$ cat src/rtl/lsq_fifo.sv
// Program-ordered load/store queue: dispatch allocates, AGU/CDB fill in place, memory side drains the head.
// Define LSQ_FULL_ALLOC_EN to let a full queue accept an allocation in the same cycle as a dequeue.

typedef struct packed {
  logic [31:0] address;
  logic [31:0] result;
  logic [3:0]  ROB_entry;
} lsq_packet_t;

module lsq_fifo #(
  parameter int DEPTH     = 8,
  parameter int IDX_W     = $clog2(DEPTH),
  parameter int ROB_IDX_W = 4
) (
  input  logic                 clk,
  input  logic                 reset,
  input  logic                 alloc_valid,
  input  logic                 alloc_is_load,
  input  logic [ROB_IDX_W-1:0] alloc_rob_entry,
  input  logic                 alloc_data_ready,
  input  logic [31:0]          alloc_data,
  input  logic [ROB_IDX_W-1:0] alloc_data_tag,
  output logic                 alloc_ready,
  output logic [IDX_W-1:0]     alloc_idx,
  input  logic                 agu_valid,
  input  logic [IDX_W-1:0]     agu_idx,
  input  logic [31:0]          agu_address,
  input  logic                 cdb_valid,
  input  logic [ROB_IDX_W-1:0] cdb_rob_entry,
  input  logic [31:0]          cdb_result,
  input  logic                 flush,
  input  logic                 rd_en,
  output logic                 head_load,
  output logic                 head_ready,
  output lsq_packet_t          mem_out,
  output logic [IDX_W:0]       count
);

  localparam int PTR_W = IDX_W + 1;

  logic [PTR_W-1:0]     head_ptr;
  logic [PTR_W-1:0]     tail_ptr;
  logic [IDX_W-1:0]     head_idx;
  logic [IDX_W-1:0]     tail_idx;
  logic                 empty;
  logic                 full;

  logic [DEPTH-1:0]     valid;
  logic [DEPTH-1:0]     is_load;
  logic [DEPTH-1:0]     addr_valid;
  logic [DEPTH-1:0]     data_valid;
  logic [31:0]          addr_mem [DEPTH];
  logic [31:0]          data_mem [DEPTH];
  logic [ROB_IDX_W-1:0] rob_mem  [DEPTH];
  logic [ROB_IDX_W-1:0] tag_mem  [DEPTH];

  logic                 alloc_fire;
  logic                 deq_fire;
  logic                 agu_fire;
  logic                 alloc_cdb_hit;
  logic                 alloc_data_valid;
  logic [DEPTH-1:0]     snoop_hit;

  assign head_idx = head_ptr[IDX_W-1:0];
  assign tail_idx = tail_ptr[IDX_W-1:0];
  assign empty    = (head_ptr == tail_ptr);
  assign full     = (head_idx == tail_idx) && (head_ptr[IDX_W] != tail_ptr[IDX_W]);

`ifdef LSQ_FULL_ALLOC_EN
  assign alloc_ready = !full || rd_en;
`else
  assign alloc_ready = !full;
`endif

  assign alloc_idx = tail_idx;
  assign count     = tail_ptr - head_ptr;

  // Flush discards every other update made in the same cycle.
  assign alloc_fire = alloc_valid && alloc_ready && !flush;
  assign deq_fire   = rd_en && !empty && !flush;
  assign agu_fire   = agu_valid && valid[agu_idx] && !flush;

  assign alloc_cdb_hit    = cdb_valid && !alloc_is_load && !alloc_data_ready &&
                            (alloc_data_tag == cdb_rob_entry);
  assign alloc_data_valid = alloc_is_load || alloc_data_ready || alloc_cdb_hit;

  always_comb begin
    snoop_hit = '0;
    for (int i = 0; i < DEPTH; i++) begin
      snoop_hit[i] = cdb_valid && valid[i] && !is_load[i] && !data_valid[i] &&
                     (tag_mem[i] == cdb_rob_entry);
    end
  end

  // Control state; allocation is written last so it owns a slot freed by a same-cycle dequeue.
  always_ff @(posedge clk or posedge reset) begin
    if (reset) begin
      head_ptr   <= '0;
      tail_ptr   <= '0;
      valid      <= '0;
      is_load    <= '0;
      addr_valid <= '0;
      data_valid <= '0;
    end else if (flush) begin
      valid    <= '0;
      tail_ptr <= head_ptr;
    end else begin
      data_valid <= data_valid | snoop_hit;
      if (agu_fire) begin
        addr_valid[agu_idx] <= 1'b1;
      end
      if (deq_fire) begin
        valid[head_idx] <= 1'b0;
        head_ptr        <= head_ptr + PTR_W'(1);
      end
      if (alloc_fire) begin
        valid[tail_idx]      <= 1'b1;
        is_load[tail_idx]    <= alloc_is_load;
        addr_valid[tail_idx] <= 1'b0;
        data_valid[tail_idx] <= alloc_data_valid;
        tail_ptr             <= tail_ptr + PTR_W'(1);
      end
    end
  end

  always_ff @(posedge clk) begin
    if (!flush) begin
      for (int i = 0; i < DEPTH; i++) begin
        if (snoop_hit[i]) begin
          data_mem[i] <= cdb_result;
        end
      end
      if (agu_fire) begin
        addr_mem[agu_idx] <= agu_address;
      end
      if (alloc_fire) begin
        rob_mem[tail_idx]  <= alloc_rob_entry;
        tag_mem[tail_idx]  <= alloc_data_tag;
        data_mem[tail_idx] <= alloc_cdb_hit ? cdb_result : alloc_data;
      end
    end
  end

  assign head_load  = valid[head_idx] && is_load[head_idx];
  assign head_ready = valid[head_idx] && addr_valid[head_idx] && data_valid[head_idx];

  always_comb begin
    mem_out = '0;
    if (!empty) begin
      mem_out.address   = addr_mem[head_idx];
      mem_out.result    = data_mem[head_idx];
      mem_out.ROB_entry = rob_mem[head_idx];
    end
  end

endmodule

$ cat config.mk
export PLATFORM = ihp-sg13g2
export DESIGN_NAME = lsq_fifo
export DESIGN_NICKNAME = d
export VERILOG_FILES = /design/src/rtl/lsq_fifo.sv
export SDC_FILE = /design/constraint.sdc
export NUM_CORES = 1
export LEC_CHECK = 0
export ABC_AREA = 1
export CORE_ASPECT_RATIO = 1.2
export CORE_UTILIZATION = 55
export CTS_CLUSTER_SIZE = 6
export DETAILED_ROUTE_END_ITERATION = 6
export DONT_BUFFER_PORTS = 1
export GPL_TIMING_DRIVEN = 1
export PLACE_DENSITY = 0.73
export REMOVE_ABC_BUFFERS = 1
export SLEW_MARGIN = 10
export SYNTH_ARGS = -nofsm -noshare
export SYNTH_HDL_FRONTEND = slang
export SYNTH_SLANG_ARGS = --single-unit
$ cat constraint.sdc
create_clock -name clk -period 1.55 [get_ports clk]
set_input_delay 0.2325 -clock clk [delete_from_list [all_inputs] [get_ports clk]]
set_output_delay 0.2325 -clock clk [all_outputs]
set_load 0.03 [all_outputs]
==> metrics.yaml, run 1 <==
area_growth_synth_to_finish_pct: 40.2
timing.rr.end: "data_mem[3][10]$_DFFE_PP_"
root_buffer: "buf_16"
yosysWarnings: 1
wl_per_cell_um: 31.7
postSynthRegisterBits: 616
clkSlewWorstSetupHoldPaths_ns: 0.02
synth.largest_area_cell: "dfrbpq_1"
grt_pass1_vias: 29980
cts_max_path_buffers: 3
grt_max_degree: 17
yosysSeqAreaShare_pct: 49.3
final_wirelength_um: 166000
final_layout_size_suffix_gt1_share_pct: 27.2
power_switching_mw: 20.4
ys_top_cells_by_area: "dfrbpq_1, nand2_1, nor2_1"
post_layout_nonfiller_instances: 5233
numClockSinks: 616
timing.final.hold_violations: 0
leakage_nw: 2490
critical_path_class: "reg -> out"
hp-start: "flush"
swShare_pct: 27.6
cp-start-kind: "register"
gr-total-overflow: 0
drtPass1Iterations: 5
worst-slew-pin-transition_ns: 0.725
cell_count_post_placement: 4959
postSynthCellCount: 3985
drt_drc_violations_left: 0
initial_utilization_pct: 55.5
fin_crit_sh_pct: 126
detail_route.iter0.violations: 3015
post-synth-top-area-fraction_pct: 49.3
power.share.combinational_pct: 34.9
final_antenna_net_count: 0
whs_path_depth: 3
globalRouteTotalUtil_pct: 13.6
max-vdd-ir-drop_mv: 11.7
hold_class: "in -> reg"
slew-limit-headroom_pct: 71.1
fmax_ghz: 0.512
run_status: "complete, but fails checks"
skew_ns: 0.0107
h-tree-depth: 4
netlist_area_um2: 61300
vias_per_cell: 6.39
worst-r2r-setup-slack_ns: -0.36
cellInternalPower_mw: 53.6
critical_path_peak_fanout: 7
number_of_buffers_added_by_the_clock_tree_synthesis_step: 120
rsz0062_at_grt: "true"
row_count: 96
fin_worst_hold_slack_ns: 0.0766
floorplan.die.width_um: 340
area_of_the_die_um2: 136000
critical_path.reg2reg.startpoint: "head_ptr[2]$_DFFE_PP0P_"
element_type_at_the_critical_path_end: "output port"
setup-violations-final: 427
syn-mean-instance-area_um2: 15.4
via_count: 33439
timing_max_transition_violations_final: 0
ios: 198
tritoncts: "built"
worstHoldEndpoint: "tail_ptr[3]$_DFFE_PP0P_"
well_tap_count: 0
violations: "max-fanout violations, negative setup slack"
pwr-share-clk_pct: 23.8
pins_over_their_fanout_limit: 1
gpl.final_weighted_congestion: 0.511
worstPathRequired_ns: 1.32
totalPowerFinal_mw: 74.1
clk_latency_ns: 0.36
core_region_area_um2: 110000
n_antenna_cell: 0
die_h_um: 401
power_density_cells_nw_per_um2: 863
port_buffers: 0
finalWorstPathRequiredPeriod_ns: 1.95
grt_first_pass_wirelength_um: 217000
postSynth.topFlopCell: "dfrbpq_1"
hpwlAfterDp_um: 106000
max_cap_violations: 0
final.setup.worst_slack_ns: -0.404
initial_antenna_violation_count: 0
power.sequential.fraction_pct: 41.3
timing.reg2reg.worst_path_depth: 16
critical_path_arrival_ns: 1.72
synth_cell_types: 32
design.final.nets: 5345
-- layout by cell type, fill, tap and decap left out --
| cell | Yosys | layout |
|---|---|---|
| nor3_2 | 3 | 6 |
| a22oi_1 | 77 | 77 |
| nor2_2 | 2 | 186 |
| nand2_2 | 182 | 293 |
| a21oi_1 | 415 | 232 |
| nand3_1 | 83 | 83 |
| nor2_1 | 605 | 421 |
| buf_16 | 18 | 288 |
| inv_1 | 237 | 228 |
| nand4_1 | 10 | 10 |
| and2_1 | 12 | 12 |
| tiehi | 1 | 576 |
| a21oi_2 | 0 | 183 |
| nand2_1 | 605 | 494 |
| o21ai_1 | 450 | 450 |
| inv_4 | 5 | 3 |
| inv_2 | 9 | 14 |
| a221oi_1 | 99 | 99 |
| xnor2_1 | 23 | 23 |
| buf_8 | 56 | 236 |
| or2_1 | 17 | 17 |
| dfrbpq_1 | 616 | 613 |
| nor2b_2 | 7 | 8 |
| buf_4 | 95 | 108 |
| nor3_1 | 17 | 14 |
| xor2_1 | 13 | 13 |
| mux2_1 | 44 | 44 |
| inv_8 | 0 | 7 |
| nand2b_1 | 63 | 63 |
| nor4_2 | 0 | 1 |
| dlygate4sd3_1 | 0 | 11 |
| nor4_1 | 10 | 9 |
| a21o_1 | 8 | 8 |
| dfrbpq_2 | 0 | 3 |
| nor2b_1 | 8 | 7 |
| buf_1 | 68 | 304 |
| buf_2 | 127 | 89 |
-- cells in the mapped netlist, types with 12 or more instances --
cell type    n
a21oi_1    415
a221oi_1    99
a22oi_1     77
and2_1      12
buf_1       68
buf_16      18
buf_2      127
buf_4       95
buf_8       56
dfrbpq_1   616
inv_1      237
mux2_1      44
nand2_1    605
nand2_2    182
nand2b_1    63
nand3_1     83
nor2_1     605
nor3_1      17
o21ai_1    450
or2_1       17
xnor2_1     23
xor2_1      13
-- timing repair --
item,in CTS,in global routing
hold buffers,11,0
setup buffers,52,95
endpoints found under the hold margin,86,0
setup endpoints to repair,317,616
gates resized for setup,289,819
pin swaps,82,110
-- layer usage --
metal	part of all wire [%]	GRT usage (%)	routed length, µm	vias up
Metal5	0.16	0	268	-
Metal4	11	0.634	18100	51
Metal3	39	20.4	65100	2213
Metal2	50	34.8	82600	15608
Metal1	-	-	-	15567
-- layout make-up --
| class | instances | area (µm²) |
|---|---|---|
| multi-input cells | 2753 | 26600 |
| fillers | 3886 | 24600 |
| repair buffers | 907 | 17500 |
| tie cells | 576 | 4180 |
| clock buffers | 129 | 5850 |
| clock inverters | 1 | 7.26 |
| flip-flops and latches | 616 | 30200 |
| inverters | 251 | 1500 |
-- cells by family after synthesis --
kind of cell	share of synthesized area (%)
muxes	1.30
DFF	49.3
xor gates and xnor gates	0.853
and+or+nand+nor	21.1
AOI/OAI and AO/OA	16.7
other	0.0118
buffers and inverters	10.7
-- stage by stage --
step / TNS, ns / util (%) / setup WS, ns / instance area [µm²]
3_5_place_dp: -15.78 / 63.3 / -0.203 / 69900
5_1_grt: -158.90 / 77.7 / -0.577 / 85900
6_report: -99.14 / 77.7 / -0.404 / 85900
4_1_cts: -39.67 / 71.0 / -0.346 / 78400
2_1_floorplan: -1252.36 / - / -2.65 / 60300
3_3_place_gp: -7.06 / 63.3 / -0.106 / 69900
-- state kept, by name (all words and copies together), names as in the netlist --
register and flops:
tail_ptr 4, head_ptr 4, data_mem 256, is_load 8, addr_mem 256, valid 8, rob_mem 32, data_valid 8
tag_mem 32, addr_valid 8
-- how the worst max path moves through the flow --
stage                             end                    start  slack [ns]
after detailed placement  mem_out[55]  head_ptr[0]$_DFFE_PP0P_       -0.20
after global routing      mem_out[23]  head_ptr[2]$_DFFE_PP0P_       -0.58
after global placement    mem_out[31]  head_ptr[2]$_DFFE_PP0P_       -0.11
final                     mem_out[34]  head_ptr[2]$_DFFE_PP0P_       -0.40
after floorplan            mem_out[0]  head_ptr[0]$_DFFE_PP0P_       -2.65
after CTS                 mem_out[10]  head_ptr[2]$_DFFE_PP0P_       -0.35
-- power by group through the flow --
stage               Sequential [mW]  Clock [mW]  Combinational [mW]
floorplan                      30.1           0                9.87
global placement               30.3           0                18.9
detailed placement             30.5           0                19.2
CTS                            30.4        17.5                21.7
global route                   30.8        18.2                27.4
finish                         30.6        17.6                25.9
-- worst max-delay path, cell delays in order (launching register included) --
cell and delay (ns):
dfrbpq_2 0.19, buf_8 0.09, inv_8 0.03, nor2_2 0.06, buf_8 0.11, buf_16 0.09, buf_8 0.07, a221oi_1 0.18
nor2_1 0.11, a221oi_1 0.16, a21oi_1 0.14, buf_4 0.12
Note: power is estimated with default switching activity, not from simulation.
==> inputs of run 2 (changes only) <==
ABC_AREA = unset   (was 1)
==> run 2 against run 1 <==
Effect of this change:
- count of clock-buffer cells in the layout unchanged
- core utilization decreased by 4.1 points
- the run still ends with max-fanout violations, negative setup slack unresolved
- register-to-register slack improved by 0.05 ns
- clock power about the same
- critical path depth unchanged
- global-route usage increased by 0.73 points
- synthesized cell count decreased by 27%
- worst setup slack improved by 0.090 ns
- non-clock buffer count decreased by 203
- die area decreased by 5.2%
- first-iteration DRC count decreased by 20%
==> metrics.yaml, run 2 <==
numClockSinks: 616  # unchanged
hpwlAfterDp_um: 103000  # was 106000 µm
swShare_pct: 26.1  # was 27.6%
fmax_ghz: 0.536  # was 0.512 GHz
totalPowerFinal_mw: 71.7  # was 74.1 mW
synth.largest_area_cell: "dfrbpq_1"  # unchanged
detail_route.iter0.violations: 2404  # was 3015
worstPathRequired_ns: 1.32  # about the same
skew_ns: 0.0117  # was 0.0107 ns
power.sequential.fraction_pct: 41.7  # was 41.3%
critical_path_arrival_ns: 1.63  # was 1.72 ns
final_wirelength_um: 149000  # was 166000 µm
timing.reg2reg.worst_path_depth: 13  # was 16
worst-r2r-setup-slack_ns: -0.31  # was -0.36 ns
max-vdd-ir-drop_mv: 56.7  # was 11.7 mV
whs_path_depth: 2  # was 3
power_density_cells_nw_per_um2: 938  # was 863 nW/µm²
rsz0062_at_grt: "true"  # unchanged
finalWorstPathRequiredPeriod_ns: 1.86  # was 1.95 ns
cp-start-kind: "register"  # unchanged
critical_path_peak_fanout: 7  # unchanged
clk_latency_ns: 0.36  # about the same
drtPass1Iterations: 5  # unchanged
critical_path_class: "reg -> out"  # unchanged
timing.rr.end: "data_mem[5][9]$_DFFE_PP_"  # was data_mem[3][10]$_DFFE_PP_
hold_class: "in -> reg"  # unchanged
grt_first_pass_wirelength_um: 213000  # was 217000 µm
cts_max_path_buffers: 3  # unchanged
power.share.combinational_pct: 33.9  # was 34.9%
cp_slowest_stage_delay_ns: 0.19  # about the same
pwr-share-clk_pct: 24.4  # was 23.8%
ios: 198  # unchanged
worstHoldEndpoint: "data_mem[0][16]$_DFFE_PP_"  # was tail_ptr[3]$_DFFE_PP0P_
worst_path_cell_trace: "buf_4 > nor2_2 > buf_2 > buf_8 > buf_8 > buf_8 > a221oi_1 > a21oi_1 > a221oi_1 > nor2_1 > buf_4"  # was buf_8 > inv_8 > nor2_2 > buf_8 > buf_16 > buf_8 > a221oi_1 > nor2_1 > a221oi_1 > a21oi_1 > buf_4
final.setup.worst_slack_ns: -0.314  # was -0.404 ns
setup-violations-final: 398  # was 427
core_region_area_um2: 104000  # was 110000 µm²
hp-start: "alloc_data[16]"  # was flush
h-tree-depth: 4  # unchanged
postSynthCellCount: 2905  # was 3985
area_of_the_die_um2: 129000  # was 136000 µm²
root_buffer: "buf_16"  # unchanged
syn-mean-instance-area_um2: 19.9  # was 15.4 µm²
number_of_buffers_added_by_the_clock_tree_synthesis_step: 120  # unchanged
drt_drc_violations_left: 0  # unchanged
pins_over_their_fanout_limit: 1  # unchanged
critical_path.reg2reg.startpoint: "head_ptr[1]$_DFFE_PP0P_"  # was head_ptr[2]$_DFFE_PP0P_
placed_area_um2: 64400  # was 69900 µm²
most-common-layout-cells: "dfrbpq_1, tiehi, mux2_1, inv_1, a221oi_1"  # was dfrbpq_1, tiehi, nand2_1, o21ai_1, nor2_1
via_count: 26997  # was 33439
leakage_nw: 2520  # was 2490 nW
row_count: 93  # was 96
ys_top_cells_by_area: "dfrbpq_1, mux2_1, a221oi_1"  # was dfrbpq_1, nand2_1, nor2_1
synth_cell_types: 36  # was 32
grt_max_degree: 17  # unchanged
max_cap_violations: 0  # unchanged
post-synth-top-count-cell: "dfrbpq_1"  # unchanged
fin_area_um2: 76400  # was 85900 µm²
gpl.final_weighted_congestion: 0.523  # was 0.511
power_switching_mw: 18.7  # was 20.4 mW
violations: "max-fanout violations, negative setup slack"  # unchanged
area_growth_synth_to_finish_pct: 32.3  # was 40.2%
fin_worst_hold_slack_ns: 0.0297  # was 0.0766 ns
initial_antenna_violation_count: 0  # unchanged
post-synth-top-area-fraction_pct: 52.3  # was 49.3%
fin_crit_sh_pct: 120  # was 126%
postSynthRegisterBits: 616  # unchanged
element_type_at_the_critical_path_end: "output port"  # unchanged
worst-slew-pin-transition_ns: 0.393  # was 0.725 ns
top_regs: "addr_mem (256), data_mem (256)"  # unchanged
final_layout_size_suffix_gt1_share_pct: 16.6  # was 27.2%
synthTopCellsByCount: "dfrbpq_1, mux2_1, inv_1"  # was dfrbpq_1, nand2_1, nor2_1
wl_per_cell_um: 37.5  # was 31.7 µm
slew-limit-headroom_pct: 84.3  # was 71.1%
final_antenna_net_count: 0  # unchanged
yosysWarnings: 1  # unchanged
grt_pass1_vias: 26563  # was 29980
design.final.nets: 4080  # was 5345
well_tap_count: 0  # unchanged
floorplan.die.width_um: 331  # was 340 µm
n_antenna_cell: 0  # unchanged
vias_per_cell: 6.80  # was 6.39
timing.critical_path.slowest_stage_cell: "dfrbpq_2"  # unchanged
postSynth.topFlopCell: "dfrbpq_1"  # unchanged
gr-total-overflow: 0  # unchanged
globalRouteTotalUtil_pct: 14.3  # was 13.6%
die_h_um: 390  # was 401 µm
run_status: "complete, but fails checks"  # unchanged
tritoncts: "built"  # unchanged
layout.cells.most_common: "dfrbpq_1"  # unchanged
yosysSeqAreaShare_pct: 52.3  # was 49.3%
cellInternalPower_mw: 53.0  # was 53.6 mW
clkSlewWorstSetupHoldPaths_ns: 0.02  # about the same
netlist_area_um2: 57800  # was 61300 µm²
port_buffers: 0  # unchanged
timing_max_transition_violations_final: 0  # unchanged
crit_top_cell: "buf_8"  # unchanged
initial_utilization_pct: 55.7  # was 55.5%
timing.final.hold_violations: 0  # unchanged
run 2: changes by cell type after synthesis, sizes merged, moves of 122 or more:
cell    change
nand2     -721
and2      +133
a21oi     -356
o21ai     -419
nor3      +122
a221oi    +239
nor2      -556
mux2      +369
run 2: metrics by stage:
stage / setup slack [ns] / std cells / utilization (%) / setup TNS, ns
detailed placement: -0.155 / 3665 / 62.0 / -7.01
global route: -0.426 / 3968 / 73.6 / -89.93
floorplan: -4.18 / 3134 / - / -1344.68
finish: -0.314 / 3968 / 73.6 / -66.73
CTS: -0.372 / 3921 / 71.6 / -66.31
global placement: -0.0526 / 3663 / 62.0 / -0.824
run 2: worst max path at each step:
stage / from / to / slack (ns)
finish: head_ptr[1]$_DFFE_PP0P_ / mem_out[47] / -0.31
global route: head_ptr[1]$_DFFE_PP0P_ / mem_out[41] / -0.43
CTS: head_ptr[1]$_DFFE_PP0P_ / mem_out[5] / -0.37
detailed placement: cdb_rob_entry[3] / data_mem[0][16]$_DFFE_PP_ / -0.15
global placement: head_ptr[0]$_DFFE_PP0P_ / mem_out[43] / -0.05
floorplan: head_ptr[1]$_DFFE_PP0P_ / mem_out[0] / -4.18
run 2: cell families (layout without fill, tap and decap cells):
logic type      Yosys count  count (layout)  share of synthesized area, %
other cells               1             576                        0.0126
buf+inv                 696            1184                          10.8
flops                   616             616                          52.3
mux                     440             440                          14.8
simple gates            538             538                          8.35
xor+xnor                 52              52                          1.31
compound gates          562             562                          12.5
run 2: power groups by stage:
| stage | Combinational, mW | Sequential, mW | Clock [mW] |
|---|---|---|---|
| after global placement | 19.1 | 29.7 | 0 |
| after CTS | 22.6 | 29.8 | 17.4 |
| after floorplan | 10.2 | 29.7 | 0 |
| after global routing | 25.7 | 30.2 | 18.1 |
| final | 24.3 | 29.9 | 17.5 |
| after detailed placement | 19.5 | 29.9 | 0 |
run 2: layout make-up:
type,count,area [µm²]
sequential,616,30200
fill,3859,27400
multi-input combinational,1592,21600
timing repair buffer,704,12600
clock buffer,129,5850
tie,576,4180
inverter,350,1910
clock inverter,1,7.26
run 2: critical path: cells and delay by family, from the launching register on:
kind,cells,cell delay (ns)
and+or+nand+nor,2,0.13
DFF,1,0.19
buffers and inverters,6,0.56
AOI/OAI and AO/OA,3,0.40
run 2: per-layer routing:
| metal | share of wire, % | routed length, µm | up-vias | GRT usage, % |
|---|---|---|---|---|
| Metal1 | - | - | 12435 | - |
| Metal2 | 49 | 72600 | 12831 | 34.9 |
| Metal3 | 42 | 62500 | 1693 | 22.2 |
| Metal4 | 8.7 | 12900 | 38 | 1.15 |
| Metal5 | 0.41 | 616 | - | 0.0482 |
run 2: timing repair:
action	4_1_cts	5_1_grt
setup buffers	46	55
resized for setup	287	184
hold buffers	81	4
endpoints found under the hold margin	409	5
pin swaps	56	75
endpoints found under the setup margin	207	411
gates cloned	0	0
==> inputs of run 3 (changes only) <==
MAX_ROUTING_LAYER = Metal4   (was unset)
PLACE_DENSITY = unset   (was 0.73)
PLACE_DENSITY_LB_ADDON = 0.3   (was unset)
==> run 3 against run 2 <==
Effect of this change:
- the flow still finishes with violations (max-fanout violations, negative setup slack)
- wire length barely moved
- worst setup slack got worse by 0.049 ns
- cell area barely moved
- maximum frequency decreased by 2.6%
- critical path depth is 2 lower
- non-clock buffer count is 4 higher
- hold slack better by 0.0021 ns
- critical endpoint is now mem_out[5]
- largest cell class unchanged
==> metrics.yaml, run 3 (synthesis results as in run 2) <==
final_core_utilization_pct: 73.6  # about the same
grt_max_degree: 17  # unchanged
area_of_the_die_um2: 129000  # unchanged
n_antenna_cell: 0  # unchanged
critical_path_peak_fanout: 7  # unchanged
leakage_nw: 2520  # about the same
via_count: 26838  # was 26997
timing.final.hold_violations: 0  # unchanged
element_type_at_the_critical_path_end: "output port"  # unchanged
cp-start-kind: "register"  # unchanged
grt_first_pass_wirelength_um: 214000  # was 213000 µm
timing_max_transition_violations_final: 0  # unchanged
slew-limit-headroom_pct: 84.1  # was 84.3%
design.final.nets: 4084  # was 4080
clkSlewWorstSetupHoldPaths_ns: 0.02  # about the same
tritoncts: "built"  # unchanged
root_buffer: "buf_16"  # unchanged
final.setup.worst_slack_ns: -0.363  # was -0.314 ns
drtPass1Iterations: 5  # unchanged
critical_path_class: "reg -> out"  # unchanged
port_buffers: 0  # unchanged
cts_max_path_buffers: 3  # unchanged
worst-slew-pin-transition_ns: 0.400  # was 0.393 ns
critical_path.reg2reg.startpoint: "head_ptr[1]$_DFFE_PP0P_"  # unchanged
vias_per_cell: 6.76  # was 6.80
die_h_um: 390  # unchanged
worst_path_cell_trace: "buf_8 > buf_16 > buf_1 > mux2_1 > a22oi_1 > a21oi_2 > a221oi_1 > nor2_1 > buf_4"  # was buf_4 > nor2_2 > buf_2 > buf_8 > buf_8 > buf_8 > a221oi_1 > a21oi_1 > a221oi_1 > nor2_1 > buf_4
initial_utilization_pct: 55.7  # unchanged
finalWorstPathRequiredPeriod_ns: 1.91  # was 1.86 ns
top_regs: "addr_mem (256), data_mem (256)"  # unchanged
clk_latency_ns: 0.36  # about the same
cp_slowest_stage_delay_ns: 0.24  # was 0.19 ns
routed-wl-metal3_um: 63000  # was 62500 µm
number_of_buffers_added_by_the_clock_tree_synthesis_step: 120  # unchanged
worstPathRequired_ns: 1.32  # about the same
grt_pass1_vias: 26738  # was 26563
numClockSinks: 616  # unchanged
rsz0062_at_grt: "true"  # unchanged
gr-total-overflow: 0  # unchanged
core_region_area_um2: 104000  # unchanged
tns_ns: -66.33  # was -66.73 ns
timing.critical_path.from: "head_ptr[1]$_DFFE_PP0P_"  # unchanged
setup-violations-final: 404  # was 398
fmax_ghz: 0.523  # was 0.536 GHz
timing.critical_path.slowest_stage_cell: "a221oi_1"  # was dfrbpq_2
violations: "max-fanout violations, negative setup slack"  # unchanged
ios: 198  # unchanged
critical_path_arrival_ns: 1.68  # was 1.63 ns
hold_class: "in -> reg"  # unchanged
hp-start: "alloc_data[16]"  # unchanged
skew_ns: 0.0221  # was 0.0117 ns
floorplan.die.width_um: 331  # unchanged
routed-wl-metal4_um: 11900  # was 12900 µm
max-vdd-ir-drop_mv: 56.6  # was 56.7 mV
detail_route.iter0.violations: 2387  # was 2404
multiInputGateArea_um2: 21600  # about the same
row_count: 93  # unchanged
well_tap_count: 0  # unchanged
final_wirelength_um: 149000  # about the same
final_layout_size_suffix_gt1_share_pct: 16.6  # about the same
wl_per_cell_um: 37.4  # was 37.5 µm
area_growth_synth_to_finish_pct: 32.3  # about the same
final_antenna_net_count: 0  # unchanged
h-tree-depth: 4  # unchanged
initial_antenna_violation_count: 0  # unchanged
metal2Wirelength_um: 73700  # was 72600 µm
globalRouteTotalUtil_pct: 19.6  # was 14.3%
run_status: "complete, but fails checks"  # unchanged
max_cap_violations: 0  # unchanged
drt_drc_violations_left: 0  # unchanged
hpwlAfterDp_um: 103000  # unchanged
num-fill-cells: 3856  # was 3859
ff_latch_area_um2: 30200  # unchanged
power_density_cells_nw_per_um2: 939  # was 938 nW/µm²
fin_crit_sh_pct: 123  # was 120%
post-place-ws_ns: -0.155  # unchanged
layout.cells.most_common: "dfrbpq_1"  # unchanged
gpl.final_weighted_congestion: 0.651  # was 0.523
most-common-layout-cells: "dfrbpq_1, tiehi, mux2_1, inv_1, a221oi_1"  # unchanged
totalPowerFinal_mw: 71.8  # was 71.7 mW
pins_over_their_fanout_limit: 1  # unchanged
## run 3: metrics by stage
stage	hold slack, ns	instances	area, µm²
after global routing	-0.00503	3972	76400
final	0.0318	3972	76400
after global placement	0.284	3663	64300
after CTS	0.000475	3921	74300
after detailed placement	0.287	3665	64400
after floorplan	0.268	3134	57600
## run 3: report_power, final
| part | internal (mW) | switching [mW] | total (mW) |
|---|---|---|---|
| registers | 28.0 | 1.95 | 29.9 |
| clock network | 12.0 | 5.45 | 17.5 |
| logic | 13.0 | 11.4 | 24.4 |
## run 3: routing by layer
| metal | vias to the layer above | share of wire (%) | GRT usage, % |
|---|---|---|---|
| Metal3 | 1594 | 42 | 22.3 |
| Metal4 | 0 | 8.0 | 1.13 |
| Metal1 | 12428 | - | - |
| Metal5 | - | 0 | - |
| Metal2 | 12816 | 50 | 34.9 |
## run 3: cell type report
type,instances,share of cell area [%]
Clock inverter,1,0.00950
Timing Repair Buffer,708,16.6
Multi-Input combinational cell,1592,28.3
Inverter,350,2.50
Sequential cell,616,39.5
Tie cell,576,5.47
Clock buffer,129,7.66
## run 3: final timing paths
path,endpoint,slack [ns],cells past startpoint
setup / recovery,mem_out[5],-0.36,9
hold / removal,data_mem[0][16]$_DFFE_PP_,0.03,2
setup reg to reg,data_mem[4][7]$_DFFE_PP_,-0.27,14
hold reg to reg,addr_valid[1]$_DFFE_PP0N_,0.29,2
max in group asynchronous,valid[6]$_DFF_PP0_,0.54,4
min in group asynchronous,tail_ptr[1]$_DFFE_PP0P_,0.45,2
## run 3: what timing repair did
| item | in CTS | in global routing |
|---|---|---|
| hold endpoints to repair | 409 | 8 |
| hold buffers | 81 | 4 |
| pin swaps | 56 | 76 |
| setup buffers | 46 | 58 |
| resized for setup | 287 | 170 |
| setup endpoints to repair | 207 | 411 |
## run 3: critical path, delay by kind of cell, from the launching register on
family / cells / cell delay [ns]
flip-flops: 1 / 0.19
buffers and inverters: 4 / 0.35
AND/OR/NAND/NOR: 1 / 0.09
multiplexers: 1 / 0.16
AO/OA/AOI/OAI: 3 / 0.54
